--- src/rtl/i2c_rr_arbiter.sv ---
// Round-robin arbiter that shares one I2C master controller among NUM_REQ clients.
// Latches the winner's transaction fields, strobes start, and reports done/timeout.
module i2c_rr_arbiter #(
  parameter int NUM_REQ        = 4,
  parameter int TIMEOUT_CYCLES = 4096
) (
  input  logic                   i_clk,
  input  logic                   i_nrst,
  input  logic [NUM_REQ-1:0]     i_req,
  input  logic [7*NUM_REQ-1:0]   i_addr_bus,
  input  logic [NUM_REQ-1:0]     i_rw_bus,
  input  logic [8*NUM_REQ-1:0]   i_data_bus,
  input  logic [3*NUM_REQ-1:0]   i_word_cnt_bus,
  output logic [NUM_REQ-1:0]     o_grant,
  output logic [NUM_REQ-1:0]     o_done,
  output logic [NUM_REQ-1:0]     o_timeout,
  output logic                   o_busy,
  output logic                   o_ctl_start,
  output logic [6:0]             o_ctl_addr,
  output logic                   o_ctl_rw,
  output logic [7:0]             o_ctl_data,
  output logic [2:0]             o_ctl_word_cnt,
  input  logic                   i_ctl_finished
);

  // state | meaning
  // IDLE  | pick next requester from ptr upward, latch its fields
  // START | one-cycle start strobe, timer cleared
  // WAIT  | wait for controller finished or timer terminal count
  // DONE  | one-cycle done/timeout pulse to owner, advance ptr

  localparam int IW = $clog2(NUM_REQ);
  localparam int TW = $clog2(TIMEOUT_CYCLES) + 1;
  localparam logic [IW:0]   NR     = (IW+1)'(NUM_REQ);
  localparam logic [IW-1:0] LAST   = IW'(NUM_REQ - 1);
  localparam logic [TW-1:0] T_LAST = TW'(TIMEOUT_CYCLES - 1);

  typedef enum logic [1:0] {IDLE = 2'd0, START = 2'd1, WAIT = 2'd2, DONE = 2'd3} state_t;

  state_t          state_q, state_d;
  logic [IW-1:0]   ptr_q, ptr_d;
  logic [IW-1:0]   owner_q, owner_d;
  logic [TW-1:0]   timer_q, timer_d;
  logic            to_q, to_d;
  logic [6:0]      addr_q, addr_d;
  logic            rw_q, rw_d;
  logic [7:0]      data_q, data_d;
  logic [2:0]      wc_q, wc_d;

  logic [IW-1:0]   win;
  logic            win_vld;
  logic [IW:0]     cand;
  logic [6:0]      addr_sel;
  logic            rw_sel;
  logic [7:0]      data_sel;
  logic [2:0]      wc_sel;
  logic [NUM_REQ-1:0] owner_oh;

  // Descending scan so the smallest offset from ptr is written last and wins.
  always_comb begin
    win     = '0;
    win_vld = 1'b0;
    cand    = '0;
    for (int i = NUM_REQ - 1; i >= 0; i--) begin
      cand = {1'b0, ptr_q} + (IW+1)'(i);
      if (cand >= NR) cand = cand - NR;
      if (i_req[cand[IW-1:0]]) begin
        win     = cand[IW-1:0];
        win_vld = 1'b1;
      end
    end
  end

  always_comb begin
    addr_sel = '0;
    rw_sel   = 1'b0;
    data_sel = '0;
    wc_sel   = '0;
    for (int k = 0; k < NUM_REQ; k++) begin
      if (win == IW'(k)) begin
        addr_sel = i_addr_bus[7*k +: 7];
        rw_sel   = i_rw_bus[k];
        data_sel = i_data_bus[8*k +: 8];
        wc_sel   = i_word_cnt_bus[3*k +: 3];
      end
    end
  end

  always_comb begin
    state_d = state_q;
    ptr_d   = ptr_q;
    owner_d = owner_q;
    timer_d = timer_q;
    to_d    = to_q;
    addr_d  = addr_q;
    rw_d    = rw_q;
    data_d  = data_q;
    wc_d    = wc_q;
    case (state_q)
      IDLE: begin
        if (win_vld) begin
          owner_d = win;
          addr_d  = addr_sel;
          rw_d    = rw_sel;
          data_d  = data_sel;
          wc_d    = wc_sel;
          state_d = START;
        end
      end
      START: begin
        timer_d = '0;
        state_d = WAIT;
      end
      WAIT: begin
        if (timer_q != '1) timer_d = timer_q + 1'b1;
        // finished wins over a coincident timeout
        if (i_ctl_finished) begin
          to_d    = 1'b0;
          state_d = DONE;
        end else if (timer_q == T_LAST) begin
          to_d    = 1'b1;
          state_d = DONE;
        end
      end
      DONE: begin
        ptr_d   = (owner_q == LAST) ? '0 : owner_q + 1'b1;
        state_d = IDLE;
      end
      default: state_d = IDLE;
    endcase
  end

  always_ff @(posedge i_clk) begin
    if (!i_nrst) begin
      state_q <= IDLE;
      ptr_q   <= '0;
      owner_q <= '0;
      timer_q <= '0;
      to_q    <= 1'b0;
      addr_q  <= '0;
      rw_q    <= 1'b0;
      data_q  <= '0;
      wc_q    <= '0;
    end else begin
      state_q <= state_d;
      ptr_q   <= ptr_d;
      owner_q <= owner_d;
      timer_q <= timer_d;
      to_q    <= to_d;
      addr_q  <= addr_d;
      rw_q    <= rw_d;
      data_q  <= data_d;
      wc_q    <= wc_d;
    end
  end

  assign owner_oh       = {{(NUM_REQ-1){1'b0}}, 1'b1} << owner_q;
  assign o_busy         = (state_q != IDLE);
  assign o_ctl_start    = (state_q == START);
  assign o_grant        = (state_q != IDLE) ? owner_oh : '0;
  assign o_done         = (state_q == DONE && !to_q) ? owner_oh : '0;
  assign o_timeout      = (state_q == DONE && to_q) ? owner_oh : '0;
  assign o_ctl_addr     = addr_q;
  assign o_ctl_rw       = rw_q;
  assign o_ctl_data     = data_q;
  assign o_ctl_word_cnt = wc_q;

endmodule

--- config.mk ---
export PLATFORM = ihp-sg13g2
export DESIGN_NAME = i2c_rr_arbiter
export DESIGN_NICKNAME = d
export VERILOG_FILES = /design/src/rtl/i2c_rr_arbiter.sv
export SDC_FILE = /design/constraint.sdc
export NUM_CORES = 1
export LEC_CHECK = 0
export ABC_AREA = 1
export BUFFER_PORTS_ARGS = -buffer_cell sg13g2_buf_4
export CAP_MARGIN = 10
export CELL_PAD_IN_SITES_DETAIL_PLACEMENT = 2
export CELL_PAD_IN_SITES_GLOBAL_PLACEMENT = 2
export CORE_MARGIN = 17
export CORE_UTILIZATION = 26
export CTS_CLUSTER_DIAMETER = 60
export CTS_CLUSTER_SIZE = 4
export DETAILED_ROUTE_END_ITERATION = 10
export PLACE_DENSITY = 0.77
export SLEW_MARGIN = 10
export SYNTH_ARGS = -nofsm -noshare
export SYNTH_HDL_FRONTEND = slang
export SYNTH_SLANG_ARGS = --single-unit
--- constraint.sdc ---
create_clock -name i_clk -period 1.2 [get_ports i_clk]
set_input_delay 0.06 -clock i_clk [delete_from_list [all_inputs] [get_ports i_clk]]
set_output_delay 0.06 -clock i_clk [all_outputs]
set_load 0.02 [all_outputs]
# [Yosys cells after proc, flatten, opt, wreduce, memory -nomap -nowiden]
# Cells that the tools add are included.
[word_totals] regBits=39 input_bits=83 output_inout_bits=33 wordCells=99
[classes] addsub=9 order_cmp=8 n_eq_ne=12 n_shift=1 n_mux=48 reduce_logical=12
[op_table] op="8-bit 2-to-1 mux" count=4
[op_table] op="7-bit 2-to-1 mux" count=4
[op_table] op="13-bit case mux with 2 select lines" count=1
[op_table] op="2-bit 2-to-1 mux" count=12
[op_table] op="1-bit 2-to-1 mux" count=14
[op_table] op="13-bit by 1-bit adder with 13-bit output, second input constant" count=1
[op_table] op="13-bit by 12-bit == test with 1-bit output, second input constant" count=1
[op_table] op="13-bit 2-to-1 mux" count=1
[op_table] op="13-bit inequality test, second input constant" count=1
[op_table] op="2-bit by 3-bit < comparator with 1-bit output, second input constant" count=4
[op_table] op="3-bit 2-to-1 mux" count=4
[op_table] op="4-bit 2-to-1 mux" count=3
[op_table] op="2-bit == test, second input constant" count=5
[op_table] op="3-bit greater-or-equal comparator, second input constant" count=3
[op_table] op="1-bit binary-select mux with 2-bit select" count=4
[op_table] op="2-bit case mux with 4 select lines" count=1
[op_table] op="2-bit AND reduction" count=4
[op_table] op="2-bit by 1-bit subtractor with 2-bit output, second input constant" count=4
[op_table] op="2-bit by 2-bit adder with 3-bit output, second input constant" count=2
[op_table] op="2-bit nonzero test" count=3
[op_table] op="2-bit by 1-bit == test with 1-bit output, second input constant" count=2
[op_table] op="2-bit logical NOT" count=2
[op_table] op="2-bit inequality test, second input constant" count=2
[op_table] op="1-bit by 2-bit << shifter with 4-bit output, first input constant" count=1
[op_table] op="6 further kinds" count=7

# [Logic depth before layout (Yosys ltp)]
# Gate-level depths: netlist (run 1).
[logic_depth] depth_word=14 mapped_depth=17 depth_no_buf=14

# [Worst setup path before layout (run 1)]
# No wires, ideal clock.
[synth_path] kind="reg2reg" start="register ptr_q[0]" end="register wc_q[1], in the netlist o_ctl_word_cnt[1]" setup_time_ns=0.121 arrival_time_ns=1.217 required_time_ns=1.079 path_slack_ns=-0.138 stages_incl_launch_ff=16 path_buffers=3 period_less_slack_ns=1.338 path_cell_list="dfrbpq_1 > buf_8 > inv_2 > nor2_2 > nor2_1 > nand2_1 > nor2b_1 > nand2_1 > a21oi_2 > inv_2 > buf_2 > buf_4 > nand3_1 > nand2_1 > nor3_1 > nor2_1"
[synth_between] elab_chain_len=14 elab_cells_between_ends=40 classes_between="7 x add/sub; 4 x order compare; 3 x eq/ne; 24 x mux; 2 x reduce/logical"
[synth_lines] item="from (decl)" line="41" text="logic [IW-1:0] ptr_q, ptr_d;"
[synth_lines] item="from (signal assigned)" line="146" text="ptr_q <= ptr_d;"
[synth_lines] item="2-bit by 2-bit adder with 3-bit output" line="65" text="cand = {1'b0, ptr_q} + (IW+1)'(i);"
[synth_lines] item="3-bit greater-or-equal comparator or 2-bit by 1-bit subtractor with 2-bit output (tied branches)" line="66" text="if (cand >= NR) cand = cand - NR;"
[synth_lines] item="2-bit 2-to-1 mux" line="66"
[synth_lines] item="1-bit binary-select mux with 2-bit select" line="67" text="if (i_req[cand[IW-1:0]]) begin"
[synth_lines] item="1-bit 2-to-1 mux (implied by the code)" line="67"
[synth_lines] item="2-bit 2-to-1 mux (4 in a row)" line="67"
[synth_lines] item="2-bit logical NOT" line="80" text="if (win == IW'(k)) begin"
[synth_lines] item="3-bit 2-to-1 mux (4 in a row)" line="80"
[synth_lines] item="to (signal assigned)" line="153" text="wc_q <= wc_d;"
[synth_lines] item="to (decl)" line="48" text="logic [2:0] wc_q, wc_d;"
# Parallel ways exist; a longest one is shown, timed or not. The select of a mux whose other input is x is not followed.
# A chain may end at the register's enable or synchronous reset.

# [Final worst setup path (run 1)]
[layout_path] start="register ptr_q[0]" end="register data_q[6], in the netlist o_ctl_data[6]"
[layout_between] elab_chain_len=14 elab_cells_between_ends=40 classes_between="7 x add/sub; 4 x order compare; 3 x eq/ne; 24 x mux; 2 x reduce/logical"
[layout_lines] item="2-bit by 2-bit adder with 3-bit output" line="65"
[layout_lines] item="3-bit greater-or-equal comparator or 2-bit by 1-bit subtractor with 2-bit output (tied branches)" line="66"
[layout_lines] item="2-bit 2-to-1 mux" line="66"
[layout_lines] item="1-bit binary-select mux with 2-bit select" line="67"
[layout_lines] item="1-bit 2-to-1 mux (implied by the code)" line="67"
[layout_lines] item="2-bit 2-to-1 mux (4 in a row)" line="67"
[layout_lines] item="2-bit logical NOT" line="80"
[layout_lines] item="8-bit 2-to-1 mux (4 in a row)" line="80"
[layout_lines] item="to (signal assigned)" line="152" text="data_q <= data_d;"
[layout_lines] item="to (decl)" line="47" text="logic [7:0] data_q, data_d;"
# Parallel ways exist; a longest one is shown, timed or not. The select of a mux whose other input is x is not followed.

==> results of run 1 <==
## state kept, by name (all words and copies together), names as in the netlist
signal	flops
o_ctl_addr	7
o_ctl_data	8
o_ctl_rw	1
o_ctl_word_cnt	3
owner_q	2
ptr_q	2
state_q	2
timer_q	13
to_q	1
## synthesized netlist by cell type (all sizes together)
| master | instances | share of area |
|---|---|---|
| nor2 | 61 | 0.094 |
| xnor2 | 1 | 0.0030 |
| buf | 20 | 0.041 |
| o21ai | 25 | 0.047 |
| nand2b | 7 | 0.013 |
| tiehi | 1 | 0.0015 |
| nor2b | 26 | 0.048 |
| a21o | 1 | 0.0026 |
| and2 | 3 | 0.0056 |
| dfrbpq | 39 | 0.39 |
| nand2 | 84 | 0.13 |
| a21oi | 32 | 0.061 |
| nand3 | 54 | 0.10 |
| nand4 | 2 | 0.0045 |
| nor3 | 12 | 0.024 |
| inv | 33 | 0.038 |
## power breakdown
part           total [W]  internal, W  switching [W]
combinational    0.00154     0.000785       0.000754
sequential       0.00200      0.00193      0.0000664
clock           0.000698     0.000335       0.000362
total            0.00424      0.00305        0.00118
## area by class of cell
class / count / area [um2] / share of cell area
clock buffer: 15 / 174 / 0.0213
clock inverter: 1 / 5.44 / 0.000665
inverter: 33 / 198 / 0.0242
multi-input combinational: 308 / 2880 / 0.353
sequential: 39 / 1920 / 0.234
tie: 39 / 283 / 0.0346
timing repair buffer: 207 / 2720 / 0.332
## how the worst max path moves through the flow
| stage | to | slack, ns | start | cells after the start |
|---|---|---|---|---|
| detailed placement | o_ctl_data[2] | -0.42 | ptr_q[0] | 14 |
| floorplan | o_ctl_addr[0] | -0.13 | ptr_q[0] | 14 |
| global route | o_ctl_data[6] | -0.57 | ptr_q[0] | 16 |
| global placement | o_ctl_data[5] | -0.28 | ptr_q[0] | 14 |
| CTS | o_ctl_data[6] | -0.31 | ptr_q[0] | 14 |
| finish | o_ctl_data[6] | -0.42 | ptr_q[0] | 16 |
## repair_timing
action	4_1_cts	5_1_grt
gates resized for setup	52	28
endpoints found under the setup margin	35	44
hold buffers	0	1
setup buffers	13	11
pin swaps	12	17
hold endpoints to repair	0	1
## cells by family after synthesis
family                    Yosys count
other                               1
DFF                                39
xor gates and xnor gates            1
and+or+nand+nor                   249
buffers and inverters              53
AOI/OAI and AO/OA                  58
## critical path, stage by stage, from the launching register on
cell and delay, ns:
dfrbpq_2 0.24, xnor2_1 0.18, buf_1 0.12, nor2b_2 0.12
nor2_1 0.05, nand2_1 0.05, nand2_1 0.06, nand2_1 0.07
nand2_2 0.06, buf_8 0.09, nor2_2 0.10, buf_8 0.11
buf_1 0.07, nand2_1 0.05, nand3_1 0.04, nor2b_1 0.04
nor2b_1 0.06
## per-layer routing
metal	vias up	track usage
Metal2	1527	0.200
Metal3	23	0.135
Metal4	0	0
Metal5	-	0
Metal1	1769	-
## metrics by stage
stage               setup WS (ns)  hold slack, ns  setup TNS, ns
floorplan                  -0.126           0.187          -2.45
global placement           -0.284           0.249          -6.25
detailed placement         -0.416           0.250          -9.09
CTS                        -0.307         0.00746          -7.49
global route               -0.575          0.0398         -14.15
finish                     -0.424          0.0580          -9.65
==> impl_metrics.toml, run 1 <==
[global_routing]
grtUsageTotal = 0.0819
grt_pass1_vias = 3737
grt_max_degree = 9
grt_first_pass_wirelength_um = 26600
overflow = 0
grt_antenna_before_repair = 0

[sta]
fmax_ghz = 0.616
report.final.slew_viol_count = 0
drv_fanout = 0
rsz0062_at_grt = "true"
post-route-period-util = 1.35
skew_ns = 0.00663
worstMarginPinSlew_ns = 0.274
setup_ws_ns = -0.424
setup_viol = 36
finalHoldViolations = 0
slew_headroom = 0.891
fin_crit_ns = 1.62

[setup_path]
r2r_setup_slack_ns = -0.42
reg2regPathDepth = 16
start_kind = "flop"
worstReg2RegEnd = "o_ctl_data[6]"
cp.arrival_ns = 1.73
reg2reg_from = "ptr_q[0]"
required_ns = 1.31
cp-end-kind = "flop"
critical_path_class = "reg -> reg"
cp_max_fo = 7

[detailed_routing]
metal4_length_um = 178
metal3WireLength_um = 8070
routed_wl_um = 17800
routed.top_layer = "Metal4"
ant_nets = 0
route.detailed.drc = 0
drt_iter0_markers = 85
vias = 3319
first_pass_iters = 5
via_per_inst = 5.17
wl_metal2_um = 9600
wl_per_cell_um = 27.8

[die]
dieHeight_um = 171
initial_core_util = 0.270
core_mm2 = 0.0180
die_w_um = 171
n_tap_cell = 0
die_area_mm2 = 0.0292
num_rows = 35
ios = 116

[final_layout]
nNetsFinal = 720
final_cell_mix = "buf_4, buf_1, nand3_1"
layout.cells.non_filler = 642
layout.cells.most_common = "buf_4"
syn_to_final_growth_pct = 68.0
final_cell_area_mm2 = 0.00818
utilization = 0.454
drive_gt1_frac = 0.386
fillCellCount = 1262
diodes = 0

[power_and_ir_drop]
power_w = 0.00424
powerDensity_mw_per_mm2 = 518
leakagePower_nw = 656
ir_worst_vdd_mv = 7.52

[yosys]
ys_warn_count = 1
yosys_register_bits = 39
syn_inst = 401
yosysUniqueCellTypes = 23
synth_mux_area_frac = 0
synth_xor_area_frac = 0.00298
syn-cell-area_mm2 = 0.00487
synth_seq_area_share = 0.392
synth_compound_area_frac = 0.110
syn_avg_cell_area_um2 = 12.1
synthSimpleGateAreaFrac = 0.415
synth_comb_area_leader = "simple AND/OR/NAND/NOR gates"

[placement]
dpl.hpwl_um = 14100
placed_area_mm2 = 0.00739
placed_cells = 602
portBuffers = 115
gp_congestion = 0.589

[worst_hold_path]
worstHoldPathCells = 3
min_path_type = "in -> reg"
hold_start = "i_ctl_finished"
min_to = "state_q[0]"

[outcome]
violations = "negative setup slack"
outcome = "finished with violations"

[clock_network]
root_buffer = "buf_4"
cts.sinks = 39
htreeDepth = 3
path_clk_slew_ns = 0.05
cts_tree = "done"
clock_latency_ns = 0.23
clockBufferDepth = 2
cts_buffers = 9

[flow_run]
cap_violations = 0
No activity file was read; power rests on OpenSTA's default activity.
==> inputs of run 2 (changes only) <==
--- a/config.mk
+++ b/config.mk
@@ -15,7 +15,9 @@
 export CTS_CLUSTER_DIAMETER = 60
 export CTS_CLUSTER_SIZE = 4
 export DETAILED_ROUTE_END_ITERATION = 10
+export MAX_ROUTING_LAYER = Metal4
 export PLACE_DENSITY = 0.77
+export RECOVER_POWER = 100
 export SLEW_MARGIN = 10
 export SYNTH_ARGS = -nofsm -noshare
 export SYNTH_HDL_FRONTEND = slang
==> impl_metrics.toml, run 2 (synthesis results as in run 1) <==
[setup_path]
worst_path_dominant_cell_family = "simple AND/OR/NAND/NOR gates"
crit_chain = "xnor2_1 -> buf_2 -> nor2_2 -> nor2_1 -> nand2_1 -> nand2_1 -> nand2_1 -> nand2_2 -> buf_8 -> buf_4 -> buf_8 -> nand3_1 -> nand3_1 -> nor2b_1 -> nor2_1"
cp-end-kind = "flop"
path_buf_inv = 4
r2r_setup_slack_ns = -0.42
critical_path_class = "reg -> reg"
worst_path_max_delay_cell = "dfrbpq_2"
reg2regPathDepth = 15
reg2reg_from = "ptr_q[0]"
cp.depth = 15
cp.arrival_ns = 1.73
slowest_delay_ns = 0.23
worstReg2RegEnd = "o_ctl_addr[4]"
path_common_cell = "nand2_1"
start_kind = "flop"
cp_max_fo = 7
critical_path.endpoint = "o_ctl_addr[4]"
required_ns = 1.31
cp-startpoint = "ptr_q[0]"

[die]
core_mm2 = 0.0180
die_w_um = 171
n_tap_cell = 0
num_rows = 35
die_area_mm2 = 0.0292
ios = 116
initial_core_util = 0.270
dieHeight_um = 171

[clock_network]
clock_latency_ns = 0.23
cts_tree = "done"
cts.sinks = 39
path_clk_slew_ns = 0.05
root_buffer = "buf_4"
clockBufferDepth = 2
cts_buffers = 9
htreeDepth = 3

[detailed_routing]
first_pass_iters = 4
via_per_inst = 5.17
drt_iter0_markers = 107
wl_per_cell_um = 28.0
ant_nets = 0
routed_wl_um = 18000
route.detailed.drc = 0
vias = 3326

[outcome]
violations = "negative setup slack"
outcome = "finished with violations"

[final_layout]
utilization = 0.447
diodes = 0
regMostFlops = "timer_q"
largest_reg_flops = 13
layout.cells.most_common = "buf_4"
layout.cells.non_filler = 643
final_cell_mix = "buf_4, buf_1, nand3_1"
syn_to_final_growth_pct = 65.4
nNetsFinal = 721
drive_gt1_frac = 0.356

[global_routing]
overflow = 0
grt_pass1_vias = 3767
grt_antenna_before_repair = 0
grtUsageTotal = 0.113
grt_first_pass_wirelength_um = 26700
grt_max_degree = 9

[sta]
slew_headroom = 0.889
fin_crit_ns = 1.62
tns_ns = -9.16
drv_fanout = 0
worstMarginPinSlew_ns = 0.279
setup_ws_ns = -0.418
rsz0062_at_grt = "true"
finalHoldViolations = 0
setup_viol = 35
report.final.slew_viol_count = 0
holdWs_ns = 0.0552
skew_ns = 0.00746
post-route-period-util = 1.35
fmax_ghz = 0.618

[placement]
portBuffers = 115
placed_cells = 602
dpl.hpwl_um = 14100
gp_congestion = 0.744

[flow_run]
cap_violations = 0

[power_and_ir_drop]
powerDensity_mw_per_mm2 = 521
ir_worst_vdd_mv = 7.53
power_w = 0.00420
leakagePower_nw = 659

[worst_hold_path]
min_path_type = "in -> reg"
## run 2: worst register-to-register path, delay by kind of cell, from the launching register on
| family | cells | stage delay, ns |
|---|---|---|
| simple gates | 10 | 0.68 |
| buf+inv | 4 | 0.42 |
| flops | 1 | 0.23 |
| xor+xnor | 1 | 0.16 |
## run 2: area by class of cell
class                   count  area (um2)
clock buffers              15         174
clock inverters             1        5.44
fillers                  1270        9980
inverters                  33         198
multi-input cells         308        2900
flip-flops and latches     39        1920
tie cells                  39         283
repair buffers            208        2580
## run 2: report_power, final
| group | switching (W) | total [W] | internal [W] |
|---|---|---|---|
| clock network | 0.000371 | 0.000707 | 0.000335 |
| registers | 0.0000593 | 0.00199 | 0.00193 |
| logic | 0.000769 | 0.00149 | 0.000726 |
## run 2: timing repair
action | CTS | global route
endpoints found under the setup margin | 35 | 44
hold endpoints to repair | 0 | 1
hold buffers | 0 | 1
resized for setup | 52 | 36
setup buffers | 13 | 12
pin swaps | 12 | 18
## run 2: worst min path at each step
stage / from / endpoint / slack, ns / cells past startpoint
3_3_place_gp: i_nrst / owner_q[1] / 0.25 / 3
3_5_place_dp: i_nrst / owner_q[1] / 0.25 / 3
2_1_floorplan: i_ctl_finished / state_q[0] / 0.19 / 2
5_1_grt: i_ctl_finished / state_q[0] / 0.04 / 3
6_report: i_ctl_finished / state_q[0] / 0.06 / 3
4_1_cts: i_nrst / owner_q[1] / 0.007 / 3
## run 2: per-stage QoR
stage | cell area (um2) | setup slack, ns
after floorplan | 5260 | -0.126
after global placement | 7390 | -0.284
after detailed placement | 7390 | -0.416
after CTS | 7960 | -0.307
after global routing | 8050 | -0.532
final | 8050 | -0.418
## run 2: metal layers
layer	wire length (um)	GRT usage
Metal5	0	-
Metal4	33	0
Metal3	8140	0.135
Metal2	9830	0.199
